## src/rtl/acc_cpu_param.sv

```systemverilog
// ---------------------------------------------------------------------------
// acc_cpu_param
//   Two-cycle fetch/execute accumulator core with configurable data and
//   address widths. Harvard split: the instruction RAM is loaded through the
//   prog_* port while halted, and the data RAM is written only by STORE.
//
// Parameters
//   DATA_W  accumulator / data RAM word width (>= 2)
//   ADDR_W  operand field width; both RAMs hold 2^ADDR_W words and an
//           instruction is ADDR_W+4 bits: {opcode[3:0], operand}
//
// Ports
//   clk, reset_n   rising-edge clock, asynchronous active-low reset
//   start          leave HALT and begin executing at address 0
//   prog_we        instruction RAM write strobe (honoured only in HALT)
//   prog_addr      instruction RAM write address
//   prog_data      instruction word
//   data_in        external input sampled by IN
//   acc_out        accumulator
//   pc_out         program counter
//   out_data       last value written by OUT
//   out_valid      one-cycle pulse when out_data updates
//   halted         core is in HALT
//   zero_flag      Z flag
//   carry_flag     C flag
//
// Configuration
//   ACC_CPU_BRANCH_EN  defined: JMP/JZ/JC load the pc.
//                      undefined: opcodes A-C are NOPs and the branch
//                      condition logic is not built.
// ---------------------------------------------------------------------------
module acc_cpu_param #(
    parameter int unsigned DATA_W = 8,
    parameter int unsigned ADDR_W = 5
) (
    input  logic                clk,
    input  logic                reset_n,
    input  logic                start,
    input  logic                prog_we,
    input  logic [ADDR_W-1:0]   prog_addr,
    input  logic [ADDR_W+3:0]   prog_data,
    input  logic [DATA_W-1:0]   data_in,
    output logic [DATA_W-1:0]   acc_out,
    output logic [ADDR_W-1:0]   pc_out,
    output logic [DATA_W-1:0]   out_data,
    output logic                out_valid,
    output logic                halted,
    output logic                zero_flag,
    output logic                carry_flag
);

    localparam int unsigned INSTR_W = ADDR_W + 4;
    localparam int unsigned DEPTH   = 1 << ADDR_W;

    localparam logic [3:0] OP_ADD   = 4'h0;
    localparam logic [3:0] OP_SUB   = 4'h1;
    localparam logic [3:0] OP_LOAD  = 4'h2;
    localparam logic [3:0] OP_STORE = 4'h3;
    localparam logic [3:0] OP_AND   = 4'h4;
    localparam logic [3:0] OP_OR    = 4'h5;
    localparam logic [3:0] OP_XOR   = 4'h6;
    localparam logic [3:0] OP_LDI   = 4'h7;
    localparam logic [3:0] OP_IN    = 4'h8;
    localparam logic [3:0] OP_OUT   = 4'h9;
    localparam logic [3:0] OP_JMP   = 4'hA;
    localparam logic [3:0] OP_JZ    = 4'hB;
    localparam logic [3:0] OP_JC    = 4'hC;
    localparam logic [3:0] OP_NOP_D = 4'hD;
    localparam logic [3:0] OP_NOP_E = 4'hE;
    localparam logic [3:0] OP_HALT  = 4'hF;

    typedef enum logic [1:0] {
        S_HALT  = 2'd0,
        S_FETCH = 2'd1,
        S_EXEC  = 2'd2
    } state_t;

    // Architectural state
    state_t                 r_state;
    logic [ADDR_W-1:0]      r_pc;
    logic [INSTR_W-1:0]     r_ir;
    logic [DATA_W-1:0]      r_acc;
    logic                   r_z;
    logic                   r_c;
    logic [DATA_W-1:0]      r_out_data;
    logic                   r_out_valid;
    logic                   r_halted;
    logic [INSTR_W-1:0]     r_imem [DEPTH];
    logic [DATA_W-1:0]      r_dmem [DEPTH];

    // Decode / datapath nets
    state_t                 w_state_nxt;
    logic [3:0]             w_op;
    logic [ADDR_W-1:0]      w_a;
    logic [DATA_W-1:0]      w_mem;
    logic [DATA_W:0]        w_sum;
    logic [DATA_W:0]        w_diff;
    logic                   w_imem_we;
    logic                   w_pc_clr;
    logic                   w_fetch;
    logic                   w_branch;
    logic                   w_acc_we;
    logic [DATA_W-1:0]      w_acc_nxt;
    logic                   w_c_we;
    logic                   w_c_nxt;
    logic                   w_dmem_we;
    logic                   w_out_fire;

    assign w_op   = r_ir[INSTR_W-1:ADDR_W];
    assign w_a    = r_ir[ADDR_W-1:0];
    assign w_mem  = r_dmem[w_a];

    // Extended-width arithmetic: bit DATA_W is carry-out for ADD and borrow for SUB
    assign w_sum  = {1'b0, r_acc} + {1'b0, w_mem};
    assign w_diff = {1'b0, r_acc} - {1'b0, w_mem};

    // State register
    always_ff @(posedge clk or negedge reset_n) begin
        if (!reset_n) begin
            r_state <= S_HALT;
        end else begin
            r_state <= w_state_nxt;
        end
    end

    // Next-state logic
    always_comb begin
        w_state_nxt = r_state;
        case (r_state)
            S_HALT: begin
                if (start) begin
                    w_state_nxt = S_FETCH;
                end
            end
            S_FETCH: begin
                w_state_nxt = S_EXEC;
            end
            S_EXEC: begin
                if (w_op == OP_HALT) begin
                    w_state_nxt = S_HALT;
                end else begin
                    w_state_nxt = S_FETCH;
                end
            end
            default: begin
                w_state_nxt = S_HALT;
            end
        endcase
    end

    // Output / control decode
    always_comb begin
        w_imem_we  = 1'b0;
        w_pc_clr   = 1'b0;
        w_fetch    = 1'b0;
        w_branch   = 1'b0;
        w_acc_we   = 1'b0;
        w_acc_nxt  = r_acc;
        w_c_we     = 1'b0;
        w_c_nxt    = r_c;
        w_dmem_we  = 1'b0;
        w_out_fire = 1'b0;
        case (r_state)
            S_HALT: begin
                // A write and a start in the same cycle are both honoured
                w_imem_we = prog_we;
                w_pc_clr  = start;
            end
            S_FETCH: begin
                w_fetch = 1'b1;
            end
            S_EXEC: begin
                case (w_op)
                    OP_ADD: begin
                        w_acc_we  = 1'b1;
                        w_acc_nxt = w_sum[DATA_W-1:0];
                        w_c_we    = 1'b1;
                        w_c_nxt   = w_sum[DATA_W];
                    end
                    OP_SUB: begin
                        w_acc_we  = 1'b1;
                        w_acc_nxt = w_diff[DATA_W-1:0];
                        w_c_we    = 1'b1;
                        w_c_nxt   = w_diff[DATA_W];
                    end
                    OP_LOAD: begin
                        w_acc_we  = 1'b1;
                        w_acc_nxt = w_mem;
                    end
                    OP_STORE: begin
                        w_dmem_we = 1'b1;
                    end
                    OP_AND: begin
                        w_acc_we  = 1'b1;
                        w_acc_nxt = r_acc & w_mem;
                    end
                    OP_OR: begin
                        w_acc_we  = 1'b1;
                        w_acc_nxt = r_acc | w_mem;
                    end
                    OP_XOR: begin
                        w_acc_we  = 1'b1;
                        w_acc_nxt = r_acc ^ w_mem;
                    end
                    OP_LDI: begin
                        // Zero-extends or truncates the operand to DATA_W
                        w_acc_we  = 1'b1;
                        w_acc_nxt = DATA_W'(w_a);
                    end
                    OP_IN: begin
                        w_acc_we  = 1'b1;
                        w_acc_nxt = data_in;
                    end
                    OP_OUT: begin
                        w_out_fire = 1'b1;
                    end
`ifdef ACC_CPU_BRANCH_EN
                    OP_JMP: begin
                        w_branch = 1'b1;
                    end
                    OP_JZ: begin
                        w_branch = r_z;
                    end
                    OP_JC: begin
                        w_branch = r_c;
                    end
`else
                    OP_JMP, OP_JZ, OP_JC: begin
                        w_branch = 1'b0;
                    end
`endif
                    OP_NOP_D, OP_NOP_E, OP_HALT: begin
                        w_branch = 1'b0;
                    end
                    default: begin
                        w_branch = 1'b0;
                    end
                endcase
            end
            default: begin
                w_branch = 1'b0;
            end
        endcase
    end

    // Datapath and RAM writes; RAM writes sit under the reset branch so an
    // edge coincident with reset never commits a write
    always_ff @(posedge clk or negedge reset_n) begin
        if (!reset_n) begin
            r_pc        <= '0;
            r_ir        <= '0;
            r_acc       <= '0;
            r_z         <= 1'b0;
            r_c         <= 1'b0;
            r_out_data  <= '0;
            r_out_valid <= 1'b0;
            r_halted    <= 1'b1;
        end else begin
            r_out_valid <= w_out_fire;
            r_halted    <= (w_state_nxt == S_HALT);

            // Only one of these can be active in a given state
            if (w_pc_clr) begin
                r_pc <= '0;
            end else if (w_fetch) begin
                r_pc <= r_pc + ADDR_W'(1);
            end else if (w_branch) begin
                r_pc <= w_a;
            end

            if (w_fetch) begin
                r_ir <= r_imem[r_pc];
            end

            if (w_acc_we) begin
                r_acc <= w_acc_nxt;
                r_z   <= (w_acc_nxt == '0);
            end

            if (w_c_we) begin
                r_c <= w_c_nxt;
            end

            if (w_out_fire) begin
                r_out_data <= r_acc;
            end

            if (w_imem_we) begin
                r_imem[prog_addr] <= prog_data;
            end

            if (w_dmem_we) begin
                r_dmem[w_a] <= r_acc;
            end
        end
    end

    assign acc_out    = r_acc;
    assign pc_out     = r_pc;
    assign out_data   = r_out_data;
    assign out_valid  = r_out_valid;
    assign halted     = r_halted;
    assign zero_flag  = r_z;
    assign carry_flag = r_c;

endmodule

```

## config.mk

```make
export PLATFORM = ihp-sg13g2
export DESIGN_NAME = acc_cpu_param
export DESIGN_NICKNAME = d
export VERILOG_FILES = /design/src/rtl/acc_cpu_param.sv
export SDC_FILE = /design/constraint.sdc
export NUM_CORES = 1
export LEC_CHECK = 0
export ABC_AREA = 1
export BUFFER_PORTS_ARGS = -buffer_cell sg13g2_buf_2
export CAP_MARGIN = 40
export CORE_ASPECT_RATIO = 0.5
export CORE_MARGIN = 24
export CORE_UTILIZATION = 56
export DETAILED_ROUTE_END_ITERATION = 6
export PLACE_DENSITY = 0.84
export SLEW_MARGIN = 20
export SYNTH_ARGS = -nofsm -noshare
export SYNTH_HDL_FRONTEND = slang
export SYNTH_SLANG_ARGS = --single-unit
```

## constraint.sdc

```tcl
create_clock -name clk -period 2 [get_ports clk]
set_clock_uncertainty 0.2 [all_clocks]
set_input_delay 0.5 -clock clk [delete_from_list [all_inputs] [get_ports clk]]
set_output_delay 0.5 -clock clk [all_outputs]
set_load 0.02 [all_outputs]
```

Word level (Yosys, flattened, before mapping)

Memories as Yosys holds them, arrays and structs flattened. A register that Yosys moved wholly into a read port is not among the register bits.
Index checks and enable logic that the tools add are counted.

Register bits: 27
Memory bits (writable): 544
Bits of input ports: 26
Output and inout bits: 25
Logic and storage cells: 63
Memories: 2

Add/sub/neg operators: 3
Eq/ne operators: 12
Muxes and demuxes: 23
Bitwise gates (word level): 3
Reductions and logical operators: 12

Memories:

| memory | words | width | read ports | clocked after memory_dff | wr ports | line | RTL |
|---|---|---|---|---|---|---|---|
| r_imem | 32    | 9     | 1          | 1                        | 1        | 88   | `logic [INSTR_W-1:0] r_imem [DEPTH];` |
| r_dmem | 32    | 8     | 1          | 0                        | 1        | 89   | `logic [DATA_W-1:0] r_dmem [DEPTH];` |

Operators by type and width:

| kind                                                 | count |
|---|---|
| case mux 8 bit (8 select lines)                      | 1 |
| equality test 4 x 3 -> 1 bit (second input constant) | 4 |
| two-way mux 1 bit                                    | 16 |
| equality test 4 bit (second input constant)          | 3 |
| two-way mux 5 bit                                    | 2 |
| adder 8 x 8 -> 9 bit                                 | 1 |
| subtractor 8 x 8 -> 9 bit                            | 1 |
| AND 8 bit                                            | 1 |
| equality test 4 x 2 -> 1 bit (second input constant) | 2 |
| logical NOT 8 bit                                    | 1 |
| two-way mux 8 bit                                    | 1 |
| OR 8 bit                                             | 1 |
| OR reduction 8 bit                                   | 1 |
| bitwise XOR 8 bit                                    | 1 |
| case mux 2 bit (3 select lines)                      | 1 |
| adder 5 x 1 -> 5 bit (second input constant)         | 1 |
| equality test 4 x 1 -> 1 bit (second input constant) | 1 |
| logical NOT 2 bit                                    | 2 |
| logical NOT 4 bit                                    | 1 |
| nonzero test 2 bit                                   | 2 |
| AND reduction 3 bit                                  | 1 |
| equality test 2 x 1 -> 1 bit (second input constant) | 1 |
| equality test 2 bit (second input constant)          | 1 |
| logical AND 1 bit                                    | 2 |
| 4 further kinds                                      | 4 |

Logic depth before layout (Yosys ltp)

Word-level depth: 6
Depth in mapped cells: 30
Gate-level depth less buffers: 27

Worst setup path after synthesis

No wires, ideal clock.

Path kind: register -> register
From: register r_ir[1] (read register of r_imem)
To: register r_z, in the netlist zero_flag
Setup time: 117 ps
Arrival: 1,884 ps
Data required time: 1,683 ps
Slack: -200 ps
Stages on the path, launching flop included: 23
Period minus slack after synthesis: 2,200 ps
Path through: dfrbpq_1 -> buf_16 -> buf_16 -> nand2_2 -> inv_8 -> buf_16 -> buf_16 -> a22oi_1 -> a21oi_1 -> nor4_1 -> nand3_1 -> nand2_1 -> inv_2 -> nand2_1 -> nand3_1 -> inv_1 -> nand2_2 -> nor3_2 -> nand2_1 -> nor2_1 -> nor2b_1 -> nand2_2 -> nand2_2

Word-level cells in the longest chain between the ends: 5
Elaborated cells on any way between the ends: 9
Those cells by class: add/sub: 2; mux: 2; bitwise: 3; reduce/logical: 1; memory: 1

Ends and longest elaborated chain:

| element                                                 | line | RTL |
|---|---|---|
| start: declaration                                      | 81   | `logic [INSTR_W-1:0] r_ir;` |
| memory read (32 x 8 bit)                                | --   |  |
| subtractor 8 x 8 -> 9 bit, or another cell as far along | 115  | `assign w_diff = {1'b0, r_acc} - {1'b0, w_mem};` |
| case mux 8 bit (8 select lines) (*)                     | 173  | `case (w_op)` |
| two-way mux 8 bit (*)                                   | 163  | `case (r_state)` |
| logical NOT 8 bit (*)                                   | 277  | `r_z <= (w_acc_nxt == '0);` |
| end signal: assignment                                  | 277  |  |
| end: declaration                                        | 83   | `logic r_z;` |

Every way passes the cells marked *; elsewhere a longest branch is shown, timed or not.
A chain may end at the register's enable or synchronous reset.

Worst setup path after layout

Same ends and word-level chain as after synthesis.

==> results.rst <==
.. list-table::
   :header-rows: 1

   * - Metric
     - Value
   * - Outcome
     - complete, but fails checks
   * - Violated checks
     - max-fanout violations, negative setup slack
   * - Number of different library cells in the post-synthesis netlist
     - 34
   * - Synthesis Warnings
     - 1
   * - Number of max-fanout violations in the final report
     - 1
   * - Total global routing track utilization
     - 12.0%
   * - First-pass GRT wire length
     - 179000 µm
   * - Portion of the clock cycle consumed by the worst path in the final layout
     - 134%
   * - Total Routed Length
     - 118000 µm
   * - Number of synthesized register bits
     - 580
   * - Routed via count divided by cell count
     - 6.23
   * - Metal2 wire length
     - 58500 µm
   * - RSZ-0062 raised after global routing
     - yes
   * - Average instance area after synthesis
     - 15.8 µm²
   * - Final net count
     - 4318
   * - Hold depth
     - 2
   * - Minimum hold slack
     - 84.8 ps
   * - Setup violators final
     - 10
   * - Reg-to-reg slack, setup
     - -680 ps
   * - Count of boundary I/O pins
     - 51
   * - CTS tree
     - built
   * - Final period demand of the worst path
     - 2680 ps
   * - Worst min-delay path startpoint
     - r_imem[13][3]$_DFFE_PP_
   * - Area growth, synth to finish
     - 25.1%
   * - Final global-route overflow total
     - 0
   * - Final ANT Viol Nets
     - 0
   * - Setup WS pre-CTS
     - -677 ps
   * - Bufs on Longest Clock Path
     - 3
   * - Fmax achieved
     - 0.373 GHz
   * - Power per unit of standard cell area
     - 432 nW/µm²
   * - Final weighted congestion of routability-driven global placement
     - 0.490
   * - Crit path capture type
     - flop
   * - Reg2reg path depth
     - 25
   * - Routed len/inst
     - 27.5 µm
   * - Multi-input combinational cell area
     - 19400 µm²
   * - P_leak
     - 2010 nW
   * - Classification of the worst-slack hold path
     - reg2reg
   * - Antenna diodes
     - 0
   * - Iteration count of the initial detailed-routing pass
     - 5
   * - Remaining design rule violation count
     - 0
   * - Length of routed Metal3 wiring
     - 48000 µm
   * - Clock latency on the worst-skew pair
     - 330 ps
   * - Crit-path max FO
     - 6
   * - Antenna violations before repair
     - 0
   * - Fraction of final layout cells with drive strength greater than 1
     - 11.0%
   * - Busiest grt layer
     - Metal2
   * - H-tree levels
     - 4
   * - Die ar.
     - 124000 µm²
   * - Global-route track usage on Metal3
     - 17.7%
   * - Clock transition at the register clock pins on the worst setup and hold paths after CTS
     - 30 ps
   * - Hold Path Sink
     - r_imem[13][3]$_DFFE_PP_
   * - Arrival time of the worst setup path
     - 2690 ps
   * - Via Count
     - 26800
   * - Metal4 capacity usage during global routing
     - 1.32%
   * - Cell Area, Synth
     - 51000 µm²
   * - Pin count of the biggest net entering global routing
     - 17
   * - Peak supply drop
     - 0.0140 V
   * - Path type of the worst setup path
     - reg2reg
   * - Core region area
     - 88600 µm²
   * - Endpoints failing hold
     - 0
   * - Seq/Total Area, Yosys
     - 55.8%
   * - Required time of the worst setup path
     - 2010 ps
   * - Filler cell count
     - 3790
   * - CTS Hold Buffers Added
     - 0
   * - Launch point of the worst reg-to-reg path
     - r_ir[1]$_DFFE_PN0P_
   * - CP startpoint kind
     - flop
   * - Worst max-slew margin expressed relative to the limit
     - 83.9%
   * - Post-Syn Instances
     - 3216
   * - Sinks on the clock net
     - 580
   * - Pins Over Slew Limit
     - 0
   * - Die W
     - 475 µm
   * - Measured slew at the worst slew-check pin
     - 404 ps
   * - Metal4 WL post-DR
     - 11500 µm
   * - Metal2 layer usage reported by global route
     - 30.2%
   * - Number of global-route vias before repair
     - 25400
   * - Number of rows in the core area
     - 55
   * - Buffers on Ports
     - 50
   * - Cell at the root of the clock tree
     - buf_16
   * - Die height
     - 261 µm
   * - Number of buffers created by CTS
     - 90
   * - Final HPWL DP
     - 86600 µm
   * - Tap cells
     - 0
   * - Worst setup slack after layout
     - -679 ps
   * - Number of max-cap violations
     - 0
   * - Number of design-rule violations left by the first detailed-router iteration
     - 2302
   * - Reg2Reg Capture Point
     - zero_flag$_DFFE_PN0P_
   * - Register cell area after layout
     - 28400 µm²
   * - Initial Util
     - 57.5%
flip-flops by register name (all words and copies together) (netlist names):
| register | flops |
|---|---|
| out_data | 8 |
| zero_flag | 1 |
| r_dmem | 256 |
| acc_out | 8 |
| r_state | 2 |
| out_valid | 1 |
| halted | 1 |
| r_imem | 288 |
| carry_flag | 1 |
| pc_out | 5 |
| r_ir | 9 |
power by group:
part / switching [mW] / internal, mW / total (mW)
sequential: 0.0415 / 15.8 / 15.8
combinational: 0.807 / 0.266 / 1.07
clock: 3.58 / 7.04 / 10.6
layer usage:
layer   share of wire (%)  up-vias
Metal5               0.21        -
Metal1                  -    12800
Metal2                 49    12300
Metal4                9.7       37
Metal3                 41     1606
cells in the mapped netlist (all sizes together):
| cell type | count | area share, % |
|---|---|---|
| a21o | 1 | 0.025 |
| a21oi | 95 | 1.7 |
| a221oi | 8 | 0.23 |
| a22oi | 133 | 2.8 |
| and2 | 14 | 0.25 |
| and3 | 3 | 0.075 |
| buf | 315 | 5.7 |
| dfrbpq | 580 | 56 |
| inv | 79 | 0.98 |
| mux2 | 1 | 0.036 |
| nand2 | 844 | 12 |
| nand2b | 144 | 2.6 |
| nand3 | 257 | 4.6 |
| nand3b | 1 | 0.025 |
| nand4 | 1 | 0.021 |
| nor2 | 91 | 1.4 |
| nor2b | 25 | 0.46 |
| nor3 | 26 | 0.48 |
| nor4 | 8 | 0.17 |
| o21ai | 587 | 10 |
| tiehi | 1 | 0.014 |
| xnor2 | 2 | 0.057 |
cells by family after synthesis:
family	share of synthesized area, %
multiplexers	0.0356
other	0.0142
flip-flops	55.8
AND/OR/NAND/NOR	22.2
buffers and inverters	6.67
AO/OA/AOI/OAI	15.2
XOR/XNOR	0.0570
worst max-delay path, cell delays in order, from the launching register on:
cell and delay (ps):
dfrbpq_2 250, buf_8 110, nand2_2 60, buf_1 100, buf_1 90, nor2b_1 40, a21oi_1 90, a21oi_1 100
nor2_2 80, nand2_2 60, nor2_2 140, buf_2 130, nand2_2 60, o21ai_1 90, nand2_2 120, nand2_2 50
nand2_2 70, buf_1 80, nand3_1 40, nand3_1 140, a21oi_1 120, nand2_2 70, nor2_2 70, nor2b_2 120
nand2_2 60, nand2_2 30
through the flow:
step / util [%] / cell area [µm²] / cells / setup TNS [ps] / power, mW
detailed placement: 66.2 / 58700 / 4167 / -12260 / 16.9
global route: 71.9 / 63700 / 4298 / -5740 / 28.0
CTS: 71.6 / 63400 / 4286 / -3290 / 27.4
floorplan: - / 54900 / 3759 / -555 / 16.5
global placement: 66.2 / 58700 / 4166 / -6660 / 16.9
finish: 71.9 / 63700 / 4298 / -4710 / 27.5
layout make-up:
class                      instances  area share [%]
clock buffer                      97            6.90
clock inverter                     1          0.0171
inverter                          79           0.780
multi-input combinational       2241            30.4
sequential                       580            44.6
tie                              544            6.19
timing repair buffer             756            11.2
timing repair:
action | in CTS | in global routing
pin swaps | 26 | 37
gates resized for setup | 43 | 38
setup endpoints to repair | 11 | 20
setup buffers | 22 | 22
worst max-delay path by stage:
stage,cells past startpoint,endpoint,start
floorplan,26,acc_out[7]$_DFFE_PN0P_,r_ir[1]$_DFFE_PN0P_
global placement,24,zero_flag$_DFFE_PN0P_,r_ir[1]$_DFFE_PN0P_
detailed placement,30,zero_flag$_DFFE_PN0P_,r_ir[0]$_DFFE_PN0P_
CTS,27,zero_flag$_DFFE_PN0P_,r_ir[0]$_DFFE_PN0P_
global route,24,zero_flag$_DFFE_PN0P_,r_ir[1]$_DFFE_PN0P_
finish,25,zero_flag$_DFFE_PN0P_,r_ir[1]$_DFFE_PN0P_
cell usage in the layout (no fill, tap or decap):
cell type,n
a221oi_1,8
nand2_2,55
nor3_1,24
inv_1,64
and2_1,13
a21o_1,1
a22oi_1,133
mux2_1,1
nor4_1,4
nand3_1,257
buf_8,46
inv_8,3
tiehi,544
nand2b_1,144
buf_4,62
buf_2,149
nor2_1,70
nor2_2,21
and3_1,3
xnor2_1,2
inv_2,10
nor3_2,2
a21oi_1,90
nand3b_1,1
o21ai_1,587
nor4_2,4
nor2b_2,6
nor2b_1,19
dfrbpq_2,3
buf_16,101
nand2_1,789
buf_1,495
inv_4,3
and2_2,1
dfrbpq_1,577
nand4_1,1
a21oi_2,5
No activity file was read; power rests on OpenSTA's default activity.
